===== src/rtl/even_parity_generator.sv =====
// Even-parity generator: combinational parity bit, registered codeword stage and odd-weight word counter.
// Optional build macro PARITY_ERR_INJ_EN adds err_inj to corrupt the registered parity bit on demand.
module even_parity_generator #(
    parameter int unsigned DATA_W = 4,
    parameter int unsigned CNT_W  = 16
) (
    input  logic              clk,
    input  logic              rst_n,
    input  logic [DATA_W-1:0] data_in,
    input  logic              in_valid,
`ifdef PARITY_ERR_INJ_EN
    input  logic              err_inj,
`endif
    input  logic              cnt_clr,
    output logic              parity_out,
    output logic [DATA_W:0]   code_out,
    output logic              out_valid,
    output logic [CNT_W-1:0]  odd_cnt
);

    logic inj_bit;

    assign parity_out = ^data_in;

`ifdef PARITY_ERR_INJ_EN
    assign inj_bit = in_valid & err_inj;
`else
    assign inj_bit = 1'b0;
`endif

    // NOTE: state registers use non-blocking assignments so every flop samples pre-edge values.
    always_ff @(posedge clk or negedge rst_n) begin
        if (!rst_n) begin
            code_out  <= '0;
            out_valid <= 1'b0;
        end else begin
            out_valid <= in_valid;
            if (in_valid) begin
                code_out <= {data_in, parity_out ^ inj_bit};
            end
        end
    end

    // Clear wins over a same-cycle increment; the count sticks at all-ones rather than wrapping.
    always_ff @(posedge clk or negedge rst_n) begin
        if (!rst_n) begin
            odd_cnt <= '0;
        end else if (cnt_clr) begin
            odd_cnt <= '0;
        end else if (in_valid && parity_out && (odd_cnt != '1)) begin
            odd_cnt <= odd_cnt + CNT_W'(1);
        end
    end

endmodule


===== config.mk =====
export PLATFORM = ihp-sg13g2
export DESIGN_NAME = even_parity_generator
export DESIGN_NICKNAME = d
export VERILOG_FILES = /design/src/rtl/even_parity_generator.sv
export SDC_FILE = /design/constraint.sdc
export NUM_CORES = 1
export LEC_CHECK = 0
export BUFFER_PORTS_ARGS = -buffer_cell sg13g2_buf_4
export CORE_MARGIN = 20
export CORE_UTILIZATION = 37
export CTS_CLUSTER_SIZE = 7
export DETAILED_ROUTE_END_ITERATION = 12
export RECOVER_POWER = 25
export SLEW_MARGIN = 20
export SYNTH_ARGS = -nofsm -noshare
export SYNTH_HDL_FRONTEND = slang
export SYNTH_SLANG_ARGS = --single-unit

===== constraint.sdc =====
create_clock -name clk -period 1.47 [get_ports clk]
set_input_delay 0.0735 -clock clk [delete_from_list [all_inputs] [get_ports clk]]
set_output_delay 0.0735 -clock clk [all_outputs]
set_load 0.005 [all_outputs]

Word-level counts from Yosys, hierarchy flattened --
Index checks and enable logic that the tools add are counted.
Storage, ports and cells: flip-flop bits (word level) 22, input port bits 8, output and inout port bits 23, word-level logic and storage cells 11
Cells by class: $add $sub $neg 1, eq/ne operators 1, multiplexer cells 2, reductions and logical operators 4
Operator list (number):
- 2-to-1 mux 16 bit | 2
- adder 16 x 1 -> 16 bit (second input constant) | 1
- != test 16 bit (second input constant) | 1
- XOR reduction 4 bit | 1
- logical AND 1 bit | 2
- nonzero test 2 bit | 1

Depth between registers and ports, before layout --
Gate-level depths: netlist of the first run.
depth in word-level cells 5, gate-level depth with buffers 6, depth with buffers taken out 6

Worst setup path before layout of the first run --
OpenSTA, ideal clock, no wires.
path type reg2reg, start point reg odd_cnt[2], end point reg odd_cnt[14], library setup time 0.125 ns, arrival time 1.058 ns, data required time 1.345 ns, slack 0.288 ns, cell stages (with the launch flop) 6, buffers on the path 0, period minus slack after synthesis 1.182 ns, cells stage by stage dfrbpq_1 > nand4_1 > nor4_1 > nand4_1 > mux2_1 > nor2b_1
Between the ends: longest elaborated chain between the ends 3, elaborated cells between the ends (all ways) 6, those cells by class add/sub: 1; eq/ne: 1; mux: 2; reduce/logical: 2
RTL lines:
- start: declaration | line 18 | output logic [CNT_W-1:0] odd_cnt
- start signal: assignment | line 51 | odd_cnt <= odd_cnt + CNT_W'(1);
- adder 16 x 1 -> 16 bit / != test 16 bit (equally long branches) | line 51, 50
- 2-to-1 mux 16 bit / logical AND 1 bit (equally long branches) | line 50 | end else if (in_valid && parity_out && (odd_cnt != '1)) begin
- 2-to-1 mux 16 bit / nonzero test 2 bit (equally long branches)
Several ways; a longest one is shown, not always the timed one. The select of a mux whose other input is x is not followed. A chain may end at the register's enable or synchronous reset.

Worst setup path after layout of the first run --
start point reg odd_cnt[2], end point reg odd_cnt[10]
The elaborated chain is that of the path after synthesis.

==> run summary, run 1 <==
====================================================================================================
Initial core utilization ..............................................................        0.402
Final net count .......................................................................          157
Worst-skew pair later-pin latency .....................................................       190 ps
Startpoint types ......................................................................     register
Hold Violations, Final ................................................................            0
Count of antenna-violating nets left after detailed routing ...........................            0
Count of mapped cells out of synthesis ................................................          110
Worst Tran Pin Value ..................................................................       340 ps
MaxCap Viol Count .....................................................................            0
Die Wd ................................................................................       114 um
Max-slew headroom .....................................................................        0.864
DP HPWL ...............................................................................      2.95 mm
Final cell utilization of the core ....................................................        0.505
Mapped Avg Cell Area ..................................................................   18.3 sq um
Worst r2r src .........................................................................   odd_cnt[2]
Count of cells resized by post-cts repair .............................................            0
Number of levels in the clock H-tree ..................................................            2
Critical path start-end classification ................................................ register to register
Final setup violation count ...........................................................            0
Total CTS buffers .....................................................................            5
CTS tree ..............................................................................        built
Number of I/O pins ....................................................................           31
Number of storage elements in the synthesis netlist ...................................           22
Critical path startpoint ..............................................................   odd_cnt[2]
Die height ............................................................................       114 um
Minimum period implied by the final worst setup slack .................................      1350 ps
Worst slack, placed ...................................................................       133 ps
Drc violations ........................................................................            0
First-pass GRT wire length ............................................................      5.93 mm
Post-Synthesis Cell Area .............................................................. 0.00201 sq mm
Placed cell count .....................................................................          142
Count of standard-cell rows ...........................................................           18
Core Region ........................................................................... 0.00500 sq mm
Sequential fraction of the synthesis area .............................................        0.537
Clock-pin slew reported for the worst setup and hold paths after clock tree synthesis .        50 ps
Crit path DAT .........................................................................      1430 ps
TritonRoute pass-1 iters ..............................................................            4
Post-Syn Nets .........................................................................          118
Number of antenna cells inserted ......................................................            0
Number of vias per cell ...............................................................         5.96
Maximum number of pins on one net before global-route repair ..........................            9
Setup fix buffers added after clock tree synthesis ....................................            0
Hold_sp ...............................................................................      cnt_clr
CTS Hold Bufs .........................................................................            0
Achievable frequency ..................................................................      738 MHz
Final estimated routing congestion in global placement ................................        0.491
DR vias ...............................................................................          888
Input/output buffers ..................................................................           30
Tcrit/Tclk final ......................................................................        0.921
Worst vdd rail ir drop ................................................................      10.4 mV
PD cells ..............................................................................  479 mW/mm^2
Detailed Route WL .....................................................................      3.73 mm
Final worst clock skew ................................................................      8.00 ps
Count of non-filler cells in the finished layout ......................................          149
Netlist cell types ....................................................................           21
Number of antenna violations at the first check in global routing .....................            0
Number of buffers on the longest clock path ...........................................            2
Classification of the worst-slack hold path ........................................... input port to register
Crit path setup slack, layout .........................................................       116 ps
1st-iter DRT viols ....................................................................           35
Crit path capture type ................................................................     register
Worst path required time ..............................................................      1540 ps
Status ................................................................................ finished clean
Max-fanout violation count ............................................................            0
Layout filler cell count ..............................................................          297
Yosys Warn Count ......................................................................            1
Most used flip-flop cell after synthesis .............................................. sg13g2_dfrbpq_1
Root Driver ........................................................................... sg13g2_buf_4
Number of pins with negative max-slew slack in the final report .......................            0
Overall routing resource usage ........................................................       0.0421
Area enclosed by the die boundary ..................................................... 0.0129 sq mm
Synthesis-to-layout area growth .......................................................        25.7%
Worst hold slack ......................................................................      46.2 ps
Standby leakage power .................................................................       168 nW
Clock net sink count ..................................................................           22
Highest net fanout along the worst path ...............................................            7
RSZ-0062 raised after global routing ..................................................           no
Overall overflow remaining after global route .........................................            0
Setup slack of the worst register-to-register path ....................................       120 ps
Tap Cells .............................................................................            0
Vias in the first global route ........................................................          985
Final setup TNS .......................................................................         0 ps
Average wire length per cell after detail routing .....................................      25.0 um
Share of layout cells above drive strength 1 ..........................................        0.235
====================================================================================================
cells in the mapped netlist (all sizes together), types with 3 or more instances:
library cell | number | share of area
nand3 | 6 | 0.027
xnor2 | 4 | 0.029
nor4 | 4 | 0.022
inv | 8 | 0.022
dfrbpq | 22 | 0.54
mux2 | 11 | 0.099
nand4 | 8 | 0.043
nor2b | 6 | 0.027
and2 | 4 | 0.018
xor2 | 3 | 0.022
buf | 3 | 0.012
nor2 | 14 | 0.051
nor3 | 4 | 0.025
nand2 | 5 | 0.018
registers in the layout, summed over array words and instances (netlist names):
signal	cells
odd_cnt	16
out_valid	1
code_out	5
power breakdown:
group          total [mW]  internal [mW]  switching [mW]
Combinational       0.102         0.0556          0.0465
Sequential          0.841          0.830          0.0108
Clock               0.267          0.130           0.137
worst max-delay path, cell delays in order, from the launching register on:
cell and delay (ps):
sg13g2_dfrbpq_1 250, sg13g2_nand4_1 250, sg13g2_or3_1 230, sg13g2_nor3_2 180, sg13g2_nand4_1 180, sg13g2_mux2_1 160
placed cells by master, fill, tap and decap left out:
cell	instances
sg13g2_a21o_1	1
sg13g2_a21oi_1	2
sg13g2_a221oi_1	2
sg13g2_and2_1	4
sg13g2_and3_1	2
sg13g2_buf_1	7
sg13g2_buf_4	33
sg13g2_dfrbpq_1	22
sg13g2_inv_1	10
sg13g2_mux2_1	11
sg13g2_nand2_1	5
sg13g2_nand3_1	6
sg13g2_nand4_1	8
sg13g2_nor2_1	14
sg13g2_nor2b_1	6
sg13g2_nor3_1	2
sg13g2_nor3_2	2
sg13g2_nor4_1	4
sg13g2_or3_1	1
sg13g2_xnor2_1	4
sg13g2_xor2_1	3
final timing paths:
| path | end | depth (start not counted) |
|---|---|---|
| worst min-delay path | odd_cnt[3] | 2 |
| worst min register to register | code_out[4] | 1 |
| worst max register to register | odd_cnt[10] | 5 |
| worst max-delay path | odd_cnt[10] | 5 |
| min in group asynchronous | odd_cnt[3] | 1 |
| max in group asynchronous | code_out[4] | 3 |
layout make-up:
| cell class | count | area (sq um) | share of cell area |
|---|---|---|---|
| sequential | 22 | 1080 | 0.427 |
| multi-input combinational | 77 | 864 | 0.342 |
| timing repair buffer | 35 | 457 | 0.181 |
| clock inverter | 2 | 10.9 | 0.00431 |
| clock buffer | 5 | 72.6 | 0.0287 |
| inverter | 8 | 43.5 | 0.0172 |
stage by stage:
stage,total power [mW],instance area (sq um)
floorplan,0.891,2010
global placement,0.955,2460
detailed placement,0.957,2460
CTS,1.22,2540
global route,1.25,2530
finish,1.21,2530
cell families after synthesis:
| family | count (synthesis) | share of synthesized area |
|---|---|---|
| and+or+nand+nor | 54 | 0.250 |
| DFF | 22 | 0.537 |
| muxes | 11 | 0.0994 |
| buffers and inverters | 11 | 0.0334 |
| xor gates and xnor gates | 7 | 0.0506 |
| AOI/OAI and AO/OA | 5 | 0.0298 |
metal layers:
metal   global-route usage  up-vias  wire length, um
Metal1                   -      482                -
Metal2              0.0917      404             1740
Metal3              0.0781        2             1990
Metal4                   0        0                4
Metal5                   0        -                0
Power figures use the tool's default switching activity.
==> run 2, diff against run 1 <==
--- a/config.mk
+++ b/config.mk
@@ -5,12 +5,13 @@
 export SDC_FILE = /design/constraint.sdc
 export NUM_CORES = 1
 export LEC_CHECK = 0
+export ABC_AREA = 1
 export BUFFER_PORTS_ARGS = -buffer_cell sg13g2_buf_4
 export CORE_MARGIN = 20
 export CORE_UTILIZATION = 37
 export CTS_CLUSTER_SIZE = 7
 export DETAILED_ROUTE_END_ITERATION = 12
-export RECOVER_POWER = 25
+export RECOVER_POWER = 50
 export SLEW_MARGIN = 20
 export SYNTH_ARGS = -nofsm -noshare
 export SYNTH_HDL_FRONTEND = slang
==> run summary, run 2 <==
====================================================================================================
Number of levels in the clock H-tree ..................................................            2   unchanged
Biggest area contributors in the synthesized netlist .................................. sg13g2_dfrbpq_1 51%, sg13g2_nand2_1 12%, sg13g2_nand3_1 6.8%   was sg13g2_dfrbpq_1 54%, sg13g2_mux2_1 9.9%, sg13g2_nor2_1 5.1%
TritonRoute pass-1 iters ..............................................................            4   unchanged
Count of standard-cell rows ...........................................................           19   was 18
Root Driver ........................................................................... sg13g2_buf_4   unchanged
Total non-filler cell area in the finished layout ..................................... 0.00284 sq mm   was 0.00253 sq mm
Cell chain of the critical path ....................................................... nand2_2 > nor3_2 > nand4_1 > nor3_2 > nand4_1 > nor3_2 > nand3_1 > nand2_2 > nand2_2 > buf_4 > nand2_1 > nand2_1   was nand4_1 > or3_1 > nor3_2 > nand4_1 > mux2_1
Sequential fraction of the synthesis area .............................................        0.508   was 0.537
CTS tree ..............................................................................        built   unchanged
Critical path start-end classification ................................................ register to register   unchanged
Failing checks ........................................................................ negative setup slack
Count of mapped cells out of synthesis ................................................          144   was 110
Number of antenna violations at the first check in global routing .....................            0   unchanged
Highest net fanout along the worst path ...............................................            8   was 7
Core Region ........................................................................... 0.00541 sq mm   was 0.00500 sq mm
Achievable frequency ..................................................................      680 MHz   was 738 MHz
Most used flip-flop cell after synthesis .............................................. sg13g2_dfrbpq_1   unchanged
Post-Syn Nets .........................................................................          152   was 118
Hold Violations, Final ................................................................            0   unchanged
Number of storage elements in the synthesis netlist ...................................           22   unchanged
DR vias ...............................................................................        1,099   was 888
RSZ-0062 raised after global routing ..................................................          yes   was no
Tcrit/Tclk final ......................................................................         1.00   was 0.921
Final worst clock skew ................................................................      6.86 ps   was 8.00 ps
Startpoint types ......................................................................     register   unchanged
Worst vdd rail ir drop ................................................................      10.6 mV   was 10.4 mV
Count of antenna-violating nets left after detailed routing ...........................            0   unchanged
Vias in the first global route ........................................................        1,119   was 985
Classification of the worst-slack hold path ........................................... input port to register   unchanged
Clock-pin slew reported for the worst setup and hold paths after clock tree synthesis .        50 ps   about the same
Crit path DAT .........................................................................      1540 ps   was 1430 ps
Final estimated routing congestion in global placement ................................        0.526   was 0.491
MaxCap Viol Count .....................................................................            0   unchanged
Area of placed instances .............................................................. 0.00269 sq mm   was 0.00246 sq mm
Worst Tran Pin Value ..................................................................       229 ps   was 340 ps
Drc violations ........................................................................            0   unchanged
Initial core utilization ..............................................................        0.392   was 0.402
Post-Synthesis Cell Area .............................................................. 0.00212 sq mm   was 0.00201 sq mm
Crit path capture type ................................................................     register   unchanged
Clock net sink count ..................................................................           22   unchanged
Number of antenna cells inserted ......................................................            0   unchanged
Total CTS buffers .....................................................................            5   unchanged
Standby leakage power .................................................................       172 nW   was 168 nW
First-pass GRT wire length ............................................................      6.78 mm   was 5.93 mm
Overall overflow remaining after global route .........................................            0   unchanged
Largest incremental delay on the critical path ........................................       190 ps   was 250 ps
Fraction of synthesized cell area taken by the top area cell type .....................        0.508   was 0.537
Maximum number of pins on one net before global-route repair ..........................            9   unchanged
Synthesis-to-layout area growth .......................................................        34.0%   was 25.7%
Most numerous cell in the Yosys netlist ............................................... sg13g2_nand2_1   was sg13g2_dfrbpq_1
Area enclosed by the die boundary ..................................................... 0.0134 sq mm   was 0.0129 sq mm
Mapped Avg Cell Area ..................................................................   14.7 sq um   was 18.3 sq um
Yosys Warn Count ......................................................................            1   unchanged
Max-fanout violation count ............................................................            0   unchanged
PD cells ..............................................................................  442 mW/mm^2   was 479 mW/mm^2
Detailed Route WL .....................................................................      4.23 mm   was 3.73 mm
Worst-skew pair later-pin latency .....................................................       190 ps   about the same
Netlist cell types ....................................................................           19   was 21
Critical-path top delay cell .......................................................... sg13g2_dfrbpq_2   was sg13g2_dfrbpq_1
Number of vias per cell ...............................................................         5.41   was 5.96
Minimum period implied by the final worst setup slack .................................      1470 ps   was 1350 ps
Overall routing resource usage ........................................................       0.0448   was 0.0421
Number of I/O pins ....................................................................           31   unchanged
Post-synth top area cell .............................................................. sg13g2_dfrbpq_1   unchanged
Die Wd ................................................................................       116 um   was 114 um
Input/output buffers ..................................................................           30   unchanged
1st-iter DRT viols ....................................................................           30   was 35
Most frequent cells after synthesis ................................................... 34 x sg13g2_nand2_1, 22 x sg13g2_dfrbpq_1, 17 x sg13g2_inv_1   was 22 x sg13g2_dfrbpq_1, 14 x sg13g2_nor2_1, 11 x sg13g2_mux2_1
Crit path setup slack, layout .........................................................    -0.950 ps   was 116 ps
Final setup violation count ...........................................................            1   was 0
Average wire length per cell after detail routing .....................................      20.8 um   was 25.0 um
Number of pins with negative max-slew slack in the final report .......................            0   unchanged
PnR Total Power .......................................................................      1.26 mW   was 1.21 mW
Status ................................................................................ finished with violations   was finished clean
Final net count .......................................................................          211   was 157
Worst hold slack ......................................................................      79.9 ps   was 46.2 ps
Register containing the most flip-flops in the final layout ...........................      odd_cnt   unchanged
Number of buffers on the longest clock path ...........................................            2   unchanged
DP HPWL ...............................................................................      3.35 mm   was 2.95 mm
Number of flip-flops under the largest register name ..................................           16   unchanged
Final cell utilization of the core ....................................................        0.525   was 0.505
Tap Cells .............................................................................            0   unchanged
Final setup TNS .......................................................................    -0.950 ps   was 0 ps
Worst path required time ..............................................................      1540 ps   about the same
Top library cells by usage in the layout, fill and taps aside ......................... 33 x sg13g2_nand2_1, 33 x sg13g2_buf_4, 23 x sg13g2_buf_1   was 33 x sg13g2_buf_4, 22 x sg13g2_dfrbpq_1, 14 x sg13g2_nor2_1
Max-slew headroom .....................................................................        0.909   was 0.864
Die height ............................................................................       116 um   was 114 um
Share of layout cells above drive strength 1 ..........................................        0.222   was 0.235
Largest registers ..................................................................... odd_cnt x16, code_out x5, out_valid x1   unchanged
====================================================================================================
-- run 2: routing by layer --
layer   vias to the layer above  wire, um  track usage  part of all wire
Metal1                      606         -            -                 -
Metal2                      481      2320        0.113              0.55
Metal5                        -         0            0                 0
Metal3                       12      1870       0.0716              0.44
Metal4                        0        45            0             0.011
-- run 2: cell type report --
cell class                      instances  area (sq um)
Timing Repair Buffer                   56           657
Sequential cell                        22          1080
Clock buffer                            5          72.6
Clock inverter                          2          10.9
Multi-Input combinational cell        101           927
Fill cell                             334          2570
Inverter                               17          94.3
-- run 2: timing repair --
action                                 4_1_cts  5_1_grt
setup endpoints to repair                   14       16
hold buffers                                 0        1
endpoints found under the hold margin        0        1
setup buffers                                1        2
pin swaps                                    1        1
resized for setup                            4        4
-- run 2: critical path: cells and delay by family (launching register included) --
kind	cells	cell delay (ps)
buffers and inverters	1	110
flip-flops	1	190
AND/OR/NAND/NOR	11	1040
-- run 2: stage by stage --
stage	std cells	setup slack [ps]
2_1_floorplan	144	-112
3_3_place_gp	192	76.4
3_5_place_dp	192	-16.8
4_1_cts	200	-19.2
5_1_grt	203	-191
6_report	203	-0.950
-- run 2: path summary, 6_finish.rpt --
| kind | from | to | slack, ps | cells after the start |
|---|---|---|---|---|
| worst min register to register | odd_cnt[15] | odd_cnt[15] | 310 | 2 |
| worst max register to register | odd_cnt[0] | odd_cnt[14] | -1 | 12 |
| worst min-delay path | data_in[0] | code_out[1] | 80 | 2 |
| worst max-delay path | odd_cnt[0] | odd_cnt[14] | -1 | 12 |
| min in group asynchronous | rst_n | odd_cnt[12] | 90 | 1 |
| max in group asynchronous | rst_n | odd_cnt[14] | 910 | 3 |
-- run 2: kinds of logic after synthesis --
logic type / share of synthesized area
DFF: 0.508
xor gates and xnor gates: 0.0205
and+or+nand+nor: 0.358
AOI/OAI and AO/OA: 0.0171
muxes: 0.0342
buffers and inverters: 0.0616
-- run 2: power breakdown --
part           switching, mW  internal, mW
clock                  0.132         0.129
combinational         0.0711        0.0753
sequential           0.00944         0.838
==> run 3, diff against run 2 <==
--- a/config.mk
+++ b/config.mk
@@ -7,10 +7,14 @@
 export LEC_CHECK = 0
 export ABC_AREA = 1
 export BUFFER_PORTS_ARGS = -buffer_cell sg13g2_buf_4
+export CELL_PAD_IN_SITES_DETAIL_PLACEMENT = 0
+export CELL_PAD_IN_SITES_GLOBAL_PLACEMENT = 1
 export CORE_MARGIN = 20
 export CORE_UTILIZATION = 37
 export CTS_CLUSTER_SIZE = 7
 export DETAILED_ROUTE_END_ITERATION = 12
+export HOLD_SLACK_MARGIN = 0.15
+export PLACE_DENSITY_LB_ADDON = 0.1
 export RECOVER_POWER = 50
 export SLEW_MARGIN = 20
 export SYNTH_ARGS = -nofsm -noshare
==> run summary, run 3 (synthesized netlist as in run 2, its figures left out) <==
====================================================================================================
Status ................................................................................ finished with violations   unchanged
Failing checks ........................................................................ negative setup slack   unchanged
Max-slew headroom .....................................................................        0.899   was 0.909
1st-iter DRT viols ....................................................................           44   was 30
Worst Tran Pin Value ..................................................................       252 ps   was 229 ps
Register containing the most flip-flops in the final layout ...........................      odd_cnt   unchanged
Average wire length per cell after detail routing .....................................      22.0 um   was 20.8 um
Top library cells by usage in the layout, fill and taps aside ......................... 24 x sg13g2_nand2_1, 24 x sg13g2_buf_1, 20 x sg13g2_buf_4, 20 x sg13g2_dfrbpq_1, 18 x sg13g2_inv_1   was 33 x sg13g2_nand2_1, 33 x sg13g2_buf_4, 23 x sg13g2_buf_1
Core Region ........................................................................... 0.00541 sq mm   unchanged
Final setup violation count ...........................................................           15   was 1
Total CTS buffers .....................................................................            5   unchanged
Critical-path top delay cell .......................................................... sg13g2_dfrbpq_2   unchanged
DP HPWL ...............................................................................      3.45 mm   was 3.35 mm
Final net count .......................................................................          219   was 211
Reg-to-reg critical path endpoint .....................................................  odd_cnt[14]   unchanged
Initial core utilization ..............................................................        0.392   unchanged
Largest incremental delay on the critical path ........................................       190 ps   about the same
Vias in the first global route ........................................................        1,222   was 1,119
PD cells ..............................................................................  428 mW/mm^2   was 442 mW/mm^2
Number of buffers on the longest clock path ...........................................            2   unchanged
Classification of the worst-slack hold path ........................................... input port to register   unchanged
Final setup TNS .......................................................................      -487 ps   was -0.950 ps
CTS tree ..............................................................................        built   unchanged
Drc violations ........................................................................            0   unchanged
Hold Violations, Final ................................................................            0   unchanged
Count of antenna-violating nets left after detailed routing ...........................            0   unchanged
Worst r2r src .........................................................................   odd_cnt[0]   unchanged
Standby leakage power .................................................................       164 nW   was 172 nW
Startpoint types ......................................................................     register   unchanged
Hold Path End .........................................................................   odd_cnt[2]   was code_out[1]
Number of flip-flops under the largest register name ..................................           16   unchanged
Minimum period implied by the final worst setup slack .................................      1540 ps   was 1470 ps
Overall overflow remaining after global route .........................................            0   unchanged
Root Driver ........................................................................... sg13g2_buf_4   unchanged
First-pass GRT wire length ............................................................      7.31 mm   was 6.78 mm
Cell chain of the critical path ....................................................... nand2_2 > nor3_2 > nand4_1 > nor3_2 > nand4_1 > nor3_2 > nand3_1 > nand2_2 > buf_2 > buf_8 > nand3_1 > nand2_1   was nand2_2 > nor3_2 > nand4_1 > nor3_2 > nand4_1 > nor3_2 > nand3_1 > nand2_2 > nand2_2 > buf_4 > nand2_1 > nand2_1
Number of antenna cells inserted ......................................................            0   unchanged
Setup slack of the worst register-to-register path ....................................       -70 ps   was -1 ps
DR vias ...............................................................................        1,183   was 1,099
Worst vdd rail ir drop ................................................................      3.66 mV   was 10.6 mV
RSZ-0062 raised after global routing ..................................................          yes   unchanged
Worst-skew pair later-pin latency .....................................................       200 ps   was 190 ps
Worst path required time ..............................................................      1550 ps   was 1540 ps
Die height ............................................................................       116 um   unchanged
Detailed Route WL .....................................................................      4.66 mm   was 4.23 mm
Number of levels in the clock H-tree ..................................................            2   unchanged
Number of pins with negative max-slew slack in the final report .......................            0   unchanged
Overall routing resource usage ........................................................       0.0485   was 0.0448
Tap Cells .............................................................................            0   unchanged
Max-fanout violation count ............................................................            0   unchanged
Depth of the worst hold-timing path ...................................................            4   was 2
Highest net fanout along the worst path ...............................................            8   unchanged
TritonRoute pass-1 iters ..............................................................            4   unchanged
Share of layout cells above drive strength 1 ..........................................        0.208   was 0.222
Largest registers ..................................................................... odd_cnt x16, code_out x5, out_valid x1   unchanged
Final estimated routing congestion in global placement ................................        0.531   was 0.526
Crit path capture type ................................................................     register   unchanged
Clock-pin slew reported for the worst setup and hold paths after clock tree synthesis .        50 ps   about the same
Crit path setup slack, layout .........................................................     -70.2 ps   was -0.950 ps
Die Wd ................................................................................       116 um   unchanged
Maximum number of pins on one net before global-route repair ..........................            9   unchanged
Tcrit/Tclk final ......................................................................         1.05   was 1.00
Clock net sink count ..................................................................           22   unchanged
Worst slack, placed ...................................................................     -68.6 ps   was -16.8 ps
MaxCap Viol Count .....................................................................            0   unchanged
Critical path start-end classification ................................................ register to register   unchanged
Hold_sp ...............................................................................      cnt_clr   was data_in[0]
Number of vias per cell ...............................................................         5.58   was 5.41
Count of standard-cell rows ...........................................................           19   unchanged
Final worst clock skew ................................................................      6.21 ps   was 6.86 ps
Achievable frequency ..................................................................      649 MHz   was 680 MHz
Number of antenna violations at the first check in global routing .....................            0   unchanged
Area enclosed by the die boundary ..................................................... 0.0134 sq mm   unchanged
Synthesis-to-layout area growth .......................................................        41.8%   was 34.0%
Number of I/O pins ....................................................................           31   unchanged
Input/output buffers ..................................................................           30   unchanged
CP most frequent cell ................................................................. sg13g2_nor3_2
Depth of the worst register-to-register path ..........................................           12   unchanged
Crit path DAT .........................................................................      1620 ps   was 1540 ps
====================================================================================================
[run 3: cell types whose count changed in the layout (fill, tap and decap cells not counted)]
cell,previous run,this run
sg13g2_buf_2,0,2
sg13g2_buf_8,1,2
sg13g2_nand2_1,33,24
sg13g2_nand2_2,4,13
sg13g2_dlygate4sd3_1,1,7
sg13g2_buf_1,23,24
sg13g2_dlygate4sd2_1,3,15
sg13g2_buf_4,33,20
[run 3: layout make-up]
class                      instances  area (sq um)
clock buffer                       6          79.8
timing repair buffer              64           782
sequential                        22          1080
clock inverter                     2          10.9
fill                             316          2400
inverter                          17          94.3
multi-input combinational        101           960
[run 3: worst max-delay path by stage]
stage | end | from | slack, ps | cells past startpoint
detailed placement | odd_cnt[4] | odd_cnt[0] | -70 | 11
global route | odd_cnt[14] | odd_cnt[0] | -200 | 12
floorplan | odd_cnt[14] | odd_cnt[0] | -110 | 12
global placement | odd_cnt[1] | odd_cnt[0] | 30 | 11
finish | odd_cnt[14] | odd_cnt[0] | -70 | 12
CTS | odd_cnt[13] | odd_cnt[0] | -20 | 13
[run 3: power by group]
part	switching, mW	total [mW]	internal [mW]
combinational	0.0784	0.167	0.0888
clock	0.137	0.274	0.137
sequential	0.00808	0.846	0.838
total	0.223	1.29	1.06
[run 3: worst max-delay path: cells and delay by family, from the launching register on]
kind,cells,cell delay [ps]
and+or+nand+nor,10,1080
DFF,1,190
buffers and inverters,2,170
[run 3: through the flow]
| stage | cells | power [mW] | hold WS, ps | util | area, sq um |
|---|---|---|---|---|---|
| 3_5_place_dp | 191 | 0.999 | 197 | 0.497 | 2690 |
| 6_report | 212 | 1.29 | 164 | 0.556 | 3010 |
| 2_1_floorplan | 144 | 0.911 | 106 | - | 2120 |
| 3_3_place_gp | 191 | 0.996 | 196 | 0.497 | 2690 |
| 5_1_grt | 212 | 1.34 | 179 | 0.556 | 3010 |
| 4_1_cts | 212 | 1.28 | 163 | 0.543 | 2940 |
[run 3: what timing repair did]
action,CTS,global route
setup buffers,6,3
pin swaps,0,9
setup endpoints to repair,15,16
hold buffers,7,0
gates resized for setup,2,17
hold endpoints to repair,18,0
[run 3: routing by layer]
metal,up-vias,global-route usage,routed length [um]
Metal5,-,0,0
Metal3,23,0.0782,2060
Metal2,543,0.121,2500
Metal1,617,-,-
Metal4,0,0,106
